## src/rtl/chip8_seq_ctrl.sv

```systemverilog
// CHIP-8 fetch/dispatch sequencer: owns the PC and call stack, fetches two-byte
// instructions, resolves flow control locally and hands other opcodes to execute.
module chip8_seq_ctrl #(
    parameter logic [11:0] RESET_PC    = 12'h200,
    parameter int unsigned STACK_DEPTH = 16
) (
    input  logic        clk,
    input  logic        rst,
    output logic        mem_rd_req,
    output logic [11:0] mem_addr,
    input  logic        mem_rd_ack,
    input  logic [7:0]  mem_rdata,
    output logic [15:0] instruction,
    output logic        instr_valid,
    input  logic [5:0]  decode,
    input  logic [11:0] addr_in,
    input  logic [7:0]  v0,
    output logic        exec_start,
    input  logic        exec_done,
    input  logic        skip,
    output logic [11:0] pc,
    output logic [4:0]  sp,
    output logic        fault
);

    localparam int unsigned PC_W  = 12;
    localparam int unsigned SP_W  = 5;
    localparam int unsigned IDX_W = (STACK_DEPTH > 1) ? $clog2(STACK_DEPTH) : 1;

    localparam logic [5:0] OP_INVALID = 6'd0;
    localparam logic [5:0] OP_RET     = 6'd2;
    localparam logic [5:0] OP_JMP     = 6'd3;
    localparam logic [5:0] OP_CALL    = 6'd4;
    localparam logic [5:0] OP_JMP_V0  = 6'd21;

    typedef enum logic [2:0] {
        FETCH_HI,
        FETCH_LO,
        DEC_WAIT,
        DISPATCH,
        EXEC_WAIT,
        FAULT
    } state_t;

    state_t          state_q, state_d;
    logic [7:0]      hi_q, hi_d;
    logic [PC_W-1:0] pc_d, mem_addr_d;
    logic [SP_W-1:0] sp_d;
    logic [15:0]     instr_d;
    logic            req_d, ivalid_d, estart_d, fault_d;
    logic            rd_accept_c, push_c;
    logic [PC_W-1:0] stack [STACK_DEPTH];

    // Next-state, datapath and strobe decode
    always_comb begin
        state_d     = state_q;
        hi_d        = hi_q;
        pc_d        = pc;
        sp_d        = sp;
        instr_d     = instruction;
        fault_d     = fault;
        ivalid_d    = 1'b0;
        estart_d    = 1'b0;
        push_c      = 1'b0;
        // An ack only counts while our request is actually up
        rd_accept_c = mem_rd_req && mem_rd_ack;

        case (state_q)
            FETCH_HI: begin
                if (rd_accept_c) begin
                    hi_d    = mem_rdata;
                    state_d = FETCH_LO;
                end
            end
            FETCH_LO: begin
                if (rd_accept_c) begin
                    instr_d  = {hi_q, mem_rdata};
                    ivalid_d = 1'b1;
                    state_d  = DEC_WAIT;
                end
            end
            DEC_WAIT: state_d = DISPATCH;
            DISPATCH: begin
                state_d = FETCH_HI;
                case (decode)
                    OP_JMP:    pc_d = addr_in;
                    OP_CALL: begin
                        if (sp == SP_W'(STACK_DEPTH)) begin
                            fault_d = 1'b1;
                            state_d = FAULT;
                        end else begin
                            push_c = 1'b1;
                            sp_d   = sp + SP_W'(1);
                            pc_d   = addr_in;
                        end
                    end
                    OP_RET: begin
                        if (sp == '0) begin
                            fault_d = 1'b1;
                            state_d = FAULT;
                        end else begin
                            sp_d = sp - SP_W'(1);
                            pc_d = stack[IDX_W'(sp - SP_W'(1))];
                        end
                    end
                    OP_JMP_V0:  pc_d = addr_in + {4'h0, v0};
                    OP_INVALID: pc_d = pc + PC_W'(2);
                    default: begin
                        estart_d = 1'b1;
                        state_d  = EXEC_WAIT;
                    end
                endcase
            end
            EXEC_WAIT: begin
                // exec_done coinciding with the start pulse is illegal and dropped
                if (exec_done && !exec_start) begin
                    pc_d    = pc + (skip ? PC_W'(4) : PC_W'(2));
                    state_d = FETCH_HI;
                end
            end
            FAULT:   state_d = FAULT;
            default: state_d = FETCH_HI;
        endcase

        req_d      = ((state_d == FETCH_HI) || (state_d == FETCH_LO)) && !rd_accept_c;
        mem_addr_d = (state_d == FETCH_LO) ? pc_d + PC_W'(1) : pc_d;
    end

    always_ff @(posedge clk or negedge rst) begin
        if (!rst) begin
            state_q     <= FETCH_HI;
            hi_q        <= '0;
            pc          <= RESET_PC;
            sp          <= '0;
            instruction <= '0;
            instr_valid <= 1'b0;
            exec_start  <= 1'b0;
            mem_rd_req  <= 1'b0;
            mem_addr    <= RESET_PC;
            fault       <= 1'b0;
        end else begin
            state_q     <= state_d;
            hi_q        <= hi_d;
            pc          <= pc_d;
            sp          <= sp_d;
            instruction <= instr_d;
            instr_valid <= ivalid_d;
            exec_start  <= estart_d;
            mem_rd_req  <= req_d;
            mem_addr    <= mem_addr_d;
            fault       <= fault_d;
        end
    end

    // Return-address storage; contents need no reset
    always_ff @(posedge clk) begin
        if (push_c) begin
            stack[IDX_W'(sp)] <= pc + PC_W'(2);
        end
    end

endmodule

```

## config.mk

```make
export PLATFORM = asap7
export DESIGN_NAME = chip8_seq_ctrl
export DESIGN_NICKNAME = d
export VERILOG_FILES = /design/src/rtl/chip8_seq_ctrl.sv
export SDC_FILE = /design/constraint.sdc
export NUM_CORES = 1
export LEC_CHECK = 0
export BUFFER_PORTS_ARGS = -buffer_cell BUFx2_ASAP7_75t_R
export CAP_MARGIN = 20
export CORE_ASPECT_RATIO = 1.1
export CORE_MARGIN = 2
export CORE_UTILIZATION = 56
export CORNER = TC
export CTS_CLUSTER_DIAMETER = 8
export CTS_CLUSTER_SIZE = 8
export DETAILED_ROUTE_END_ITERATION = 10
export PLACE_DENSITY = 0.88
export SLEW_MARGIN = 20
export SYNTH_ARGS = -nofsm -noshare
export SYNTH_HDL_FRONTEND = slang
export SYNTH_SLANG_ARGS = --single-unit
export TNS_END_PERCENT = 100
```

## constraint.sdc

```tcl
# times in ps, capacitances in fF
create_clock -name clk -period 420 [get_ports clk]
set_input_delay 84 -clock clk [delete_from_list [all_inputs] [get_ports clk]]
set_output_delay 84 -clock clk [all_outputs]
set_load 1 [all_outputs]
```

==> out/results.tsv, run 1 <==
metric	value	unit
outcome	finished, violations left	
failing checks	setup timing	
root buf cell	BUFx4	
post-synthesis compound-gate area fraction	23.0	%
clock skew	7.00	ps
Max Buffers Root-to-Sink	3	
Least-Margin Pin Slew	175	ps
Crit Path Category	flop to flop	
Final Hold Viols	0	
Internal	1630	uW
worst r2r path cells	11	
starting density of the core	57.5	%
CTS tree	done	
crit path DAT	513	ps
Pleak	0.230	uW
Post-Place Cells	1822	
drt pass-1 iters	4	
Area Growth Syn to Fin	14.1	%
Core ar.	340	sq um
Iter 0 DRT Violations	318	
IO Pins	88	
M2 wire length	1490	um
sequential share of the synthesized area	40.3	%
FF+latch count, synth	252	
RSZ-0062 raised after global routing	yes	
largest net degree at the start of global routing	42	
die width	21.8	um
Simple-Gate Fraction of Synth Area	23.7	%
Psw	803	uW
Tot Pwr	2430	uW
most frequent cell on the critical path	OR3x1	
post-synth cell types	43	
leading cell type in the layout, fill and taps excluded	NAND2x1	
Cell Area, Synth	195	sq um
largest family of logic cells by synthesized area	simple AND/OR/NAND/NOR gates	
Core Rows	71	
Worst Hold Endpoint	hi_q[2]	
Synth Area per Inst	0.128	sq um
grt M3 use	21.7	%
GR Util M4	1.91	%
Setup-failing EPs final	8	
Filler cells	1467	
most frequent cells in the layout	NAND2x1 (304), OA21x2 (220), DFFHQNx1 (192)	
Mapped Cells	1523	
Die Span Y	23.6	um
f_max	2270	MHz
RR Startpoint	sp[0]	
Tmin final	441	ps
routed wl M3	2220	um
adder-cell share of the synthesized area	0.239	%
vias in the first global route	12900	
Switching Share	33.1	%
sequential share of power	34.8	%
detailed placement HPWL	2990	um
cell at the slowest stage of the critical path	DFFASRHQNx1	
WP data required	492	ps
# port buffers	87	
share of cells above drive strength 1	42.2	%
GR peak layer	M2	
Final Cycle Share	105	%
Routed WL per cell	2.29	um
Die ar.	514	sq um
first-pass GRT wire length	6780	um
Reg2Reg Setup Slack	-21	ps
Non-Filler Instances	1896	
hold path cells	2	
Max Slew Vio Count	0	
slowest stage delay, CP	66	ps
M4 wire length	525	um
drt total wl	4340	um
Clock Sink Count	252	
PnR worst setup slack	-21.0	ps
Clk pin slew, worst setup/hold paths	14	ps
fin util	65.6	%
H-tree levels	2	
total CTS buffers	37	
Nets	1782	
worst hold path type	primary input to flop	
crit-path max FO	7	
area occupied by multi-input gates	99.4	sq um
CP Launch Type	flop	
crit path cell chain	BUFx3, AND3x4, XNOR2x2, BUFx6f, OR3x1, AND3x1, OR3x1, AO221x1, AND5x2, AND4x1, XOR2x1	
Worst-Skew Late Latency	94	ps
reg2reg end	mem_addr[10]	
Comb power frac	42.0	%
Hold Startpoint	mem_rdata[2]	
GRT Residual Overflow	0	
Vias	14400	
DRC	0	
Total Routing Usage GR	9.93	%
Synth Flop Type	DFFHQNx1	
CP endpoint kind	flop	
max-cap violations	0	
Antenna Cells	0	
Routed Antenna Nets	0	
FF/Latch Area	78.7	sq um
synth warn	1	
Power Dens Cells	10900	mW/mm^2
FFs w/ async S/R, synth	23.8	%
Slew HR	45.5	%
clock share of power	23.2	%
xor/xnor cell area share of the yosys netlist	3.72	%
M2 GRT Util	22.4	%
DR vias/cell	7.58	
Placer Congestion	0.572	
maximum vdd drop	0.00322	V
[per-layer routing]
metal,up-vias,part of all wire (%)
M5,0,2.4
M7,-,0
M1,5404,-
M4,131,12
M3,1077,51
M6,0,0
M2,7760,34
[synth_stat cells (2+ instances only)]
cell	count	area share (%)
OR3x1	74	3.3
OR2x2	24	1.1
BUFx3	25	1.1
AO32x1	6	0.36
OA31x2	2	0.22
AOI211x1	6	0.54
XOR2x1	2	0.18
OAI21x1	7	0.42
AND5x1	4	0.24
NAND2x1	306	14
XNOR2x2	31	2.5
AND3x1	31	1.4
BUFx4f	4	0.24
AO221x1	8	0.60
OR4x1	6	0.31
OA211x2	101	6.0
AND5x2	2	0.30
NAND2x2	2	0.15
BUFx2	95	3.5
DFFHQNx1	192	29
AO22x1	5	0.34
OR5x1	4	0.24
MAJx2	2	0.13
AO21x1	50	2.2
AO222x2	6	0.54
DFFASRHQNx1	60	12
AND2x2	26	1.2
AND4x1	12	0.63
INVx1	163	3.7
NOR2x1	20	0.90
XOR2x2	11	0.90
OA21x2	220	12
BUFx6f	6	0.45
[sequential cells by signal, indices dropped and copies added, names as in the netlist]
| register | flops |
|---|---|
| hi_q | 8 |
| exec_start | 1 |
| stack | 192 |
| state_q | 3 |
| mem_addr | 12 |
| pc | 12 |
| instr_valid | 1 |
| sp | 5 |
| fault | 1 |
| mem_rd_req | 1 |
| instruction | 16 |
[repair_timing]
| action | in CTS | in global routing |
|---|---|---|
| hold buffers | 0 | 0 |
| gates resized for setup | 21 | 2 |
| endpoints found under the setup margin | 9 | 8 |
| setup buffers | 19 | 0 |
| pin swaps | 9 | 1 |
| gates cloned | 4 | 0 |
[critical path, delay by kind of cell (launching register included)]
| family | cells | cell delay (ps) |
|---|---|---|
| AOI/OAI and AO/OA | 1 | 37 |
| xor gates and xnor gates | 2 | 64 |
| buffers and inverters | 2 | 60 |
| DFF | 1 | 66 |
| and+or+nand+nor | 6 | 185 |
[power groups by stage]
stage / clock (uW) / combinational [uW] / sequential [uW]
floorplan: 0 / 734 / 858
global placement: 0 / 925 / 863
detailed placement: 0 / 935 / 865
CTS: 563 / 1010 / 844
global route: 588 / 1060 / 847
finish: 563 / 1020 / 844
[logic make-up (layout without fill, tap and decap cells)]
logic type      after synthesis  after routing
compound gates              414            414
xor+xnor                     45             47
fa+ha+maj                     3              3
buf+inv                     294            464
flops                       252            252
other cells                   1             60
simple gates                514            514
[worst max path at each step]
stage / depth (start not counted) / endpoint / slack [ps] / start
CTS: 12 / mem_addr[11] / -11 / sp[0]
detailed placement: 13 / mem_addr[9] / -50 / v0[0]
floorplan: 12 / mem_addr[11] / -30 / decode[4]
finish: 11 / mem_addr[10] / -21 / sp[0]
global placement: 14 / mem_addr[11] / -46 / v0[0]
global route: 12 / mem_addr[10] / -25 / sp[0]
[layout make-up]
| class | instances | share of cell area, % |
|---|---|---|
| tie | 60 | 1.18 |
| clock inverter | 2 | 0.0655 |
| multi-input combinational | 978 | 44.6 |
| sequential | 252 | 35.4 |
| timing repair buffer | 249 | 10.4 |
| clock buffer | 49 | 3.23 |
| tap | 142 | 1.86 |
| inverter | 164 | 3.24 |
[per-stage QoR]
step / hold slack, ps / setup TNS [ps] / area, sq um / worst slack [ps]
detailed placement: 64.7 / -298 / 211 / -49.6
CTS: 10.0 / -41.3 / 223 / -10.9
finish: 12.3 / -113 / 223 / -21.0
global placement: 65.0 / -255 / 211 / -46.0
global route: 7.73 / -135 / 223 / -25.2
floorplan: 57.3 / -119 / 198 / -30.3
No activity file was read; power rests on OpenSTA's default activity.
==> run 2: changes to the inputs <==
--- a/config.mk
+++ b/config.mk
@@ -7,14 +7,17 @@
 export LEC_CHECK = 0
 export BUFFER_PORTS_ARGS = -buffer_cell BUFx2_ASAP7_75t_R
 export CAP_MARGIN = 20
+export CELL_PAD_IN_SITES_DETAIL_PLACEMENT = 1
+export CELL_PAD_IN_SITES_GLOBAL_PLACEMENT = 2
 export CORE_ASPECT_RATIO = 1.1
 export CORE_MARGIN = 2
-export CORE_UTILIZATION = 56
+export CORE_UTILIZATION = 37
 export CORNER = TC
 export CTS_CLUSTER_DIAMETER = 8
 export CTS_CLUSTER_SIZE = 8
 export DETAILED_ROUTE_END_ITERATION = 10
-export PLACE_DENSITY = 0.88
+export MAX_ROUTING_LAYER = M5
+export PLACE_DENSITY = 0.87
 export SLEW_MARGIN = 20
 export SYNTH_ARGS = -nofsm -noshare
 export SYNTH_HDL_FRONTEND = slang
==> run 2 against run 1 <==
The flow still finishes with violations (setup timing). Non-clock buffer count fell by 3. Routed wire length rose by 11%. Register-to-register slack got worse by 11 ps. Total power rose by 13%. Cell count rose by 1.5%. Final area rose by 2.3%. Combinational power barely moved. Clock power rose by 60%. Clock skew rose by 1.8 ps. Worst hold slack got worse by 0.91 ps. Critical endpoint is now mem_addr[7]. Largest cell class unchanged.
==> out/results.tsv, run 2 (synthesis results as in run 1) <==
metric	value	unit	change
Routed WL per cell	2.49	um	+8.9%
vias in the first global route	13200		+2.1%
most frequent cells in the layout	NAND2x1 (304), OA21x2 (220), DFFHQNx1 (192)		
Die ar.	727	sq um	+42%
DR vias/cell	7.21		-4.9%
share of cells above drive strength 1	42.0	%	-0.20 points
crit path cell chain	BUFx6f, INVx4, BUFx12f, OA211x2, OR3x1, AO32x1, OA21x2, OR3x1, AND5x2, BUFx6f, XOR2x2		
Tmin final	452	ps	+11.2 ps
Core Rows	88		+24%
crit-path max FO	26		+19
Antenna Cells	0		unchanged
max-cap violations	0		unchanged
Buf/Inv on CP	4		+2
Vias	13900		-3.5%
Area Growth Syn to Fin	16.7	%	
Hold Slack	11.4	ps	-0.909 ps
# port buffers	87		unchanged
Switching Share	31.6	%	-1.5 points
CP Launch Type	flop		
Setup TNS Final	-184	ps	-71.0 ps
worst hold path type	primary input to async pin		
die width	25.9	um	+19%
Core ar.	518	sq um	+53%
Clk pin slew, worst setup/hold paths	10	ps	-4 ps
grt M3 use	17.1	%	-4.6 points
Biggest register	stack		
f_max	2210	MHz	-2.5%
leading cell type in the layout, fill and taps excluded	NAND2x1		
PnR worst setup slack	-32.2	ps	-11.2 ps
root buf cell	BUFx8		
WP data required	486	ps	-6 ps
max reg flops	192		unchanged
cell at the slowest stage of the critical path	DFFASRHQNx1		
DRC	0		unchanged
H-tree levels	2		unchanged
Crit Path Category	flop to flop		
sequential share of power	31.0	%	-3.8 points
WP depth	11		unchanged
largest net degree at the start of global routing	62		+48%
Placer Congestion	0.624		+9.1%
Power Dens Cells	12100	mW/mm^2	+11%
RSZ-0062 raised after global routing	yes		
detailed placement HPWL	3420	um	+14%
Least-Margin Pin Slew	136	ps	-39.0 ps
Filler cells	3222		+120%
GRT Residual Overflow	0		unchanged
Largest regs	stack x192, instruction x16		
Max Slew Vio Count	0		unchanged
Setup-failing EPs final	8		unchanged
clock skew	8.82	ps	+1.81 ps
Final Cycle Share	108	%	+2.7 points
Post-Place Cells	1868		+2.5%
Routed Antenna Nets	0		unchanged
CTS tree	done		
M2 GRT Util	17.1	%	-5.3 points
outcome	finished, violations left		
Die Span Y	28.1	um	+19%
Worst-Skew Late Latency	89	ps	-5 ps
drt total wl	4800	um	+11%
area occupied by multi-input gates	98.9	sq um	-0.48%
first-pass GRT wire length	7310	um	+7.8%
FF/Latch Area	78.7	sq um	unchanged
starting density of the core	37.7	%	-20 points
Slew HR	57.6	%	+12 points
worst r2r path cells	11		unchanged
CP endpoint kind	flop		
crit path DAT	518	ps	+5 ps
Tot Pwr	2750	uW	+13%
maximum vdd drop	0.00708	V	+120%
GR peak layer	M2		
Non-Filler Instances	1924		+1.5%
slowest stage delay, CP	62	ps	-4 ps
hold-fix buffers at CTS	0		unchanged
Comb power frac	36.3	%	-5.7 points
Nets	1777		-0.28%
Internal	1880	uW	+16%
Total Routing Usage GR	10.1	%	+0.12 points
Pleak	0.238	uW	+3.4%
drt pass-1 iters	6		+2
Final Hold Viols	0		unchanged
Psw	868	uW	+8.1%
Max Buffers Root-to-Sink	3		unchanged
crit-path leading delay family	compound AO/OA/AOI/OAI gates		
IO Pins	88		unchanged
Iter 0 DRT Violations	299		-6.0%
post-place setup slack	-59.6	ps	-9.96 ps
total CTS buffers	37		unchanged
GR Util M4	1.51	%	-0.41 points
failing checks	setup timing		
Clock Sink Count	252		unchanged
clock share of power	32.8	%	+9.6 points
==> run 2: cell count changes in the layout (fill, tap and decap cells not counted), sizes merged <==
cell,previous run,this run
INV,166,167
BUF,298,293
XNOR2,34,32
==> run 2: per-stage QoR <==
stage	area, sq um	utilization (%)
global placement	214	41.3
finish	228	44.0
floorplan	198	-
detailed placement	214	41.3
CTS	227	43.7
global route	228	44.0
==> run 2: metal layers <==
metal | vias up | routed length [um]
M1 | 5394 | -
M2 | 7850 | 1890
M3 | 531 | 2500
M4 | 97 | 294
M5 | 0 | 115
M6 | 0 | 0
M7 | - | 0
==> run 2: power by group through the flow <==
stage	Clock, uW	Sequential [uW]	Combinational (uW)
5_1_grt	935	854	1040
6_report	900	850	997
3_3_place_gp	0	862	959
3_5_place_dp	0	864	965
2_1_floorplan	0	858	734
4_1_cts	909	850	976
==> run 2: worst register-to-register path: stages, from the launching register on <==
cell         delay [ps]
DFFASRHQNx1          62
BUFx6f               27
INVx4                20
BUFx12f              31
OA211x2              68
OR3x1                34
AO32x1               35
OA21x2               25
OR3x1                35
AND5x2               40
BUFx6f               22
XOR2x2               31
==> run 2: cell type report <==
cell class                 count  area share, %
clock inverter                 3          0.160
clock buffer                  47           5.21
tap                          176           2.25
tie                           60           1.15
sequential                   252           34.6
inverter                     164           3.18
timing repair buffer         246           10.1
multi-input combinational    976           43.4
==> run 2: path summary, 6_finish.rpt <==
check / startpoint / to / slack (ps)
worst max-delay path: sp[1] / mem_addr[7] / -32
worst min-delay path: rst / hi_q[7] / 11
worst max register to register: sp[1] / mem_addr[7] / -32
worst min register to register: stack[8][4] / stack[8][4] / 66
max in group asynchronous: rst / hi_q[2] / 317
min in group clk: mem_rdata[5] / hi_q[5] / 19
==> run 2: timing repair <==
item / 4_1_cts / 5_1_grt
cloned: 0 / 1
pin swaps: 3 / 10
endpoints found under the setup margin: 9 / 9
setup buffers: 1 / 4
gates resized for setup: 8 / 18
==> run 3: changes to the inputs <==
--- a/config.mk
+++ b/config.mk
@@ -18,6 +18,7 @@
 export DETAILED_ROUTE_END_ITERATION = 10
 export MAX_ROUTING_LAYER = M5
 export PLACE_DENSITY = 0.87
+export REMOVE_ABC_BUFFERS = 1
 export SLEW_MARGIN = 20
 export SYNTH_ARGS = -nofsm -noshare
 export SYNTH_HDL_FRONTEND = slang
==> run 3 against run 2 <==
Clock skew up 0.87 ps. Largest cell class unchanged. Total power rose by 2.9%. Count of clock-buffer cells in the layout grew 2. Final area is 1.1% higher. Critical path type unchanged. The run still ends with setup timing unresolved. Via count is 1.7% higher.
==> out/results.tsv, run 3 (synthesis results as in run 1) <==
metric	value	unit	change
Crit Path Category	flop to flop		
worst hold path type	primary input to flop		
Pleak	0.241	uW	+1.5%
Setup TNS Final	-217	ps	-32.3 ps
drt pass-1 iters	4		-2
RR Startpoint	sp[0]		
Iter 0 DRT Violations	228		-24%
Core ar.	518	sq um	unchanged
outcome	finished, violations left		
cell at the slowest stage of the critical path	DFFASRHQNx1		
Final Hold Viols	0		unchanged
Filler cells	3176		-1.4%
Routed Antenna Nets	0		unchanged
Max Buffers Root-to-Sink	3		unchanged
Area Growth Syn to Fin	18.0	%	
Hold Slack	16.2	ps	+4.83 ps
RSZ-0062 raised after global routing	yes		
GRT Residual Overflow	0		unchanged
GR Util M4	1.87	%	+0.37 points
grt M3 use	16.6	%	-0.49 points
Setup-failing EPs final	8		unchanged
max reg flops	192		unchanged
crit-path leading delay family	simple AND/OR/NAND/NOR gates		
share of cells above drive strength 1	42.1	%	+0.12 points
total CTS buffers	37		unchanged
failing checks	setup timing		
Nets	1790		+0.73%
Core Rows	88		unchanged
first-pass GRT wire length	7420	um	+1.5%
Die ar.	727	sq um	unchanged
vias in the first global route	13300		+1.1%
Power Dens Cells	12300	mW/mm^2	+1.8%
DRC	0		unchanged
PnR worst setup slack	-36.0	ps	-3.74 ps
H-tree levels	2		unchanged
most frequent cells in the layout	NAND2x1 (305), OA21x2 (220), DFFHQNx1 (192)		
Die Span Y	28.1	um	unchanged
Largest regs	stack x192, instruction x16		
starting density of the core	37.7	%	unchanged
Max Slew Vio Count	0		unchanged
M2 GRT Util	18.0	%	+0.95 points
drt total wl	4910	um	+2.4%
CTS tree	done		
CP endpoint kind	flop		
CP Launch Type	flop		
Antenna Cells	0		unchanged
crit-path max FO	22		-15%
Buf/Inv on CP	3		-1
leading cell type in the layout, fill and taps excluded	NAND2x1		
DR vias/cell	7.28		+0.94%
GR peak layer	M2		
CP startpoint	sp[0]		
die width	25.9	um	unchanged
detailed placement HPWL	3480	um	+1.6%
clock skew	9.69	ps	+0.872 ps
Least-Margin Pin Slew	158	ps	+23.0 ps
WP data required	491	ps	+6 ps
Clk pin slew, worst setup/hold paths	10	ps	about the same
root buf cell	BUFx8		
crit path DAT	527	ps	+10 ps
Biggest register	stack		
hold-fix buffers at CTS	0		unchanged
Vias	14100		+1.7%
Final Cycle Share	109	%	+0.89 points
Tmin final	456	ps	+3.74 ps
slowest stage delay, CP	66	ps	+4 ps
Total Routing Usage GR	10.2	%	+0.19 points
Slew HR	50.5	%	-7.2 points
maximum vdd drop	0.00598	V	-15%
crit path cell chain	BUFx6f, BUFx12f, BUFx6f, NAND2x1, OA211x2, OR3x1, AND3x1, OA21x2, OA21x2, AND2x4, AND5x2, AND5x2, XNOR2x1		
largest net degree at the start of global routing	37		-40%
IO Pins	88		unchanged
max-cap violations	0		unchanged
Hold Startpoint	mem_rdata[7]		
f_max	2190	MHz	-0.82%
Clock Sink Count	252		unchanged
Placer Congestion	0.716		+15%
Routed WL per cell	2.53	um	+1.7%
# port buffers	87		unchanged
Worst-Skew Late Latency	93	ps	+4 ps
==> run 3: final timing paths <==
path                                      to  slack (ps)  cells after the start
worst max register to register  mem_addr[11]         -36                     13
max in group asynchronous        mem_addr[4]         301                      2
min in group asynchronous        instr_valid          20                      1
worst min-delay path                 hi_q[7]          16                      2
worst min register to register  stack[10][9]          66                      2
worst max-delay path            mem_addr[11]         -36                     13
==> run 3: timing repair <==
item | CTS | global route
cloned | 3 | 2
pin swaps | 1 | 7
gates resized for setup | 12 | 12
endpoints found under the setup margin | 10 | 10
setup buffers | 3 | 8
==> run 3: area by class of cell <==
| class | instances | area, sq um | share of cell area, % |
|---|---|---|---|
| multi-input cells | 978 | 99.3 | 43.1 |
| flip-flops and latches | 252 | 78.7 | 34.2 |
| repair buffers | 257 | 24.3 | 10.5 |
| clock buffers | 49 | 12.3 | 5.34 |
| inverters | 164 | 7.19 | 3.12 |
| well taps | 176 | 5.13 | 2.23 |
| tie cells | 60 | 2.62 | 1.14 |
| clock inverters | 2 | 0.816 | 0.354 |
==> run 3: metal layers <==
metal  up-vias  wire [um]
M2        7981       1960
M3         584       2470
M5           0        140
M7           -          0
M4         119        348
M6           0          0
M1        5420          -
==> run 3: where the power goes <==
part           switching [uW]  internal (uW)  total (uW)  leakage [uW]
Combinational             524            510        1030         0.171
Sequential               45.8            807         853        0.0508
Clock                     330            608         938        0.0196
==> run 3: worst reg2reg max path, delay by kind of cell, from the launching register on <==
family	cells	stage delay, ps
flops	1	66
compound gates	3	77
simple gates	6	177
xor+xnor	1	22
buf+inv	3	94
==> run 3: stage by stage <==
stage,instance area (sq um),util [%],instances,worst slack (ps),power [uW]
global route,230,44.4,1938,-42.3,2920
CTS,229,44.1,1928,-28.9,2810
global placement,214,41.4,1871,-49.0,1840
floorplan,187,-,1452,-662,1490
detailed placement,214,41.4,1871,-56.2,1850
finish,230,44.4,1938,-36.0,2830
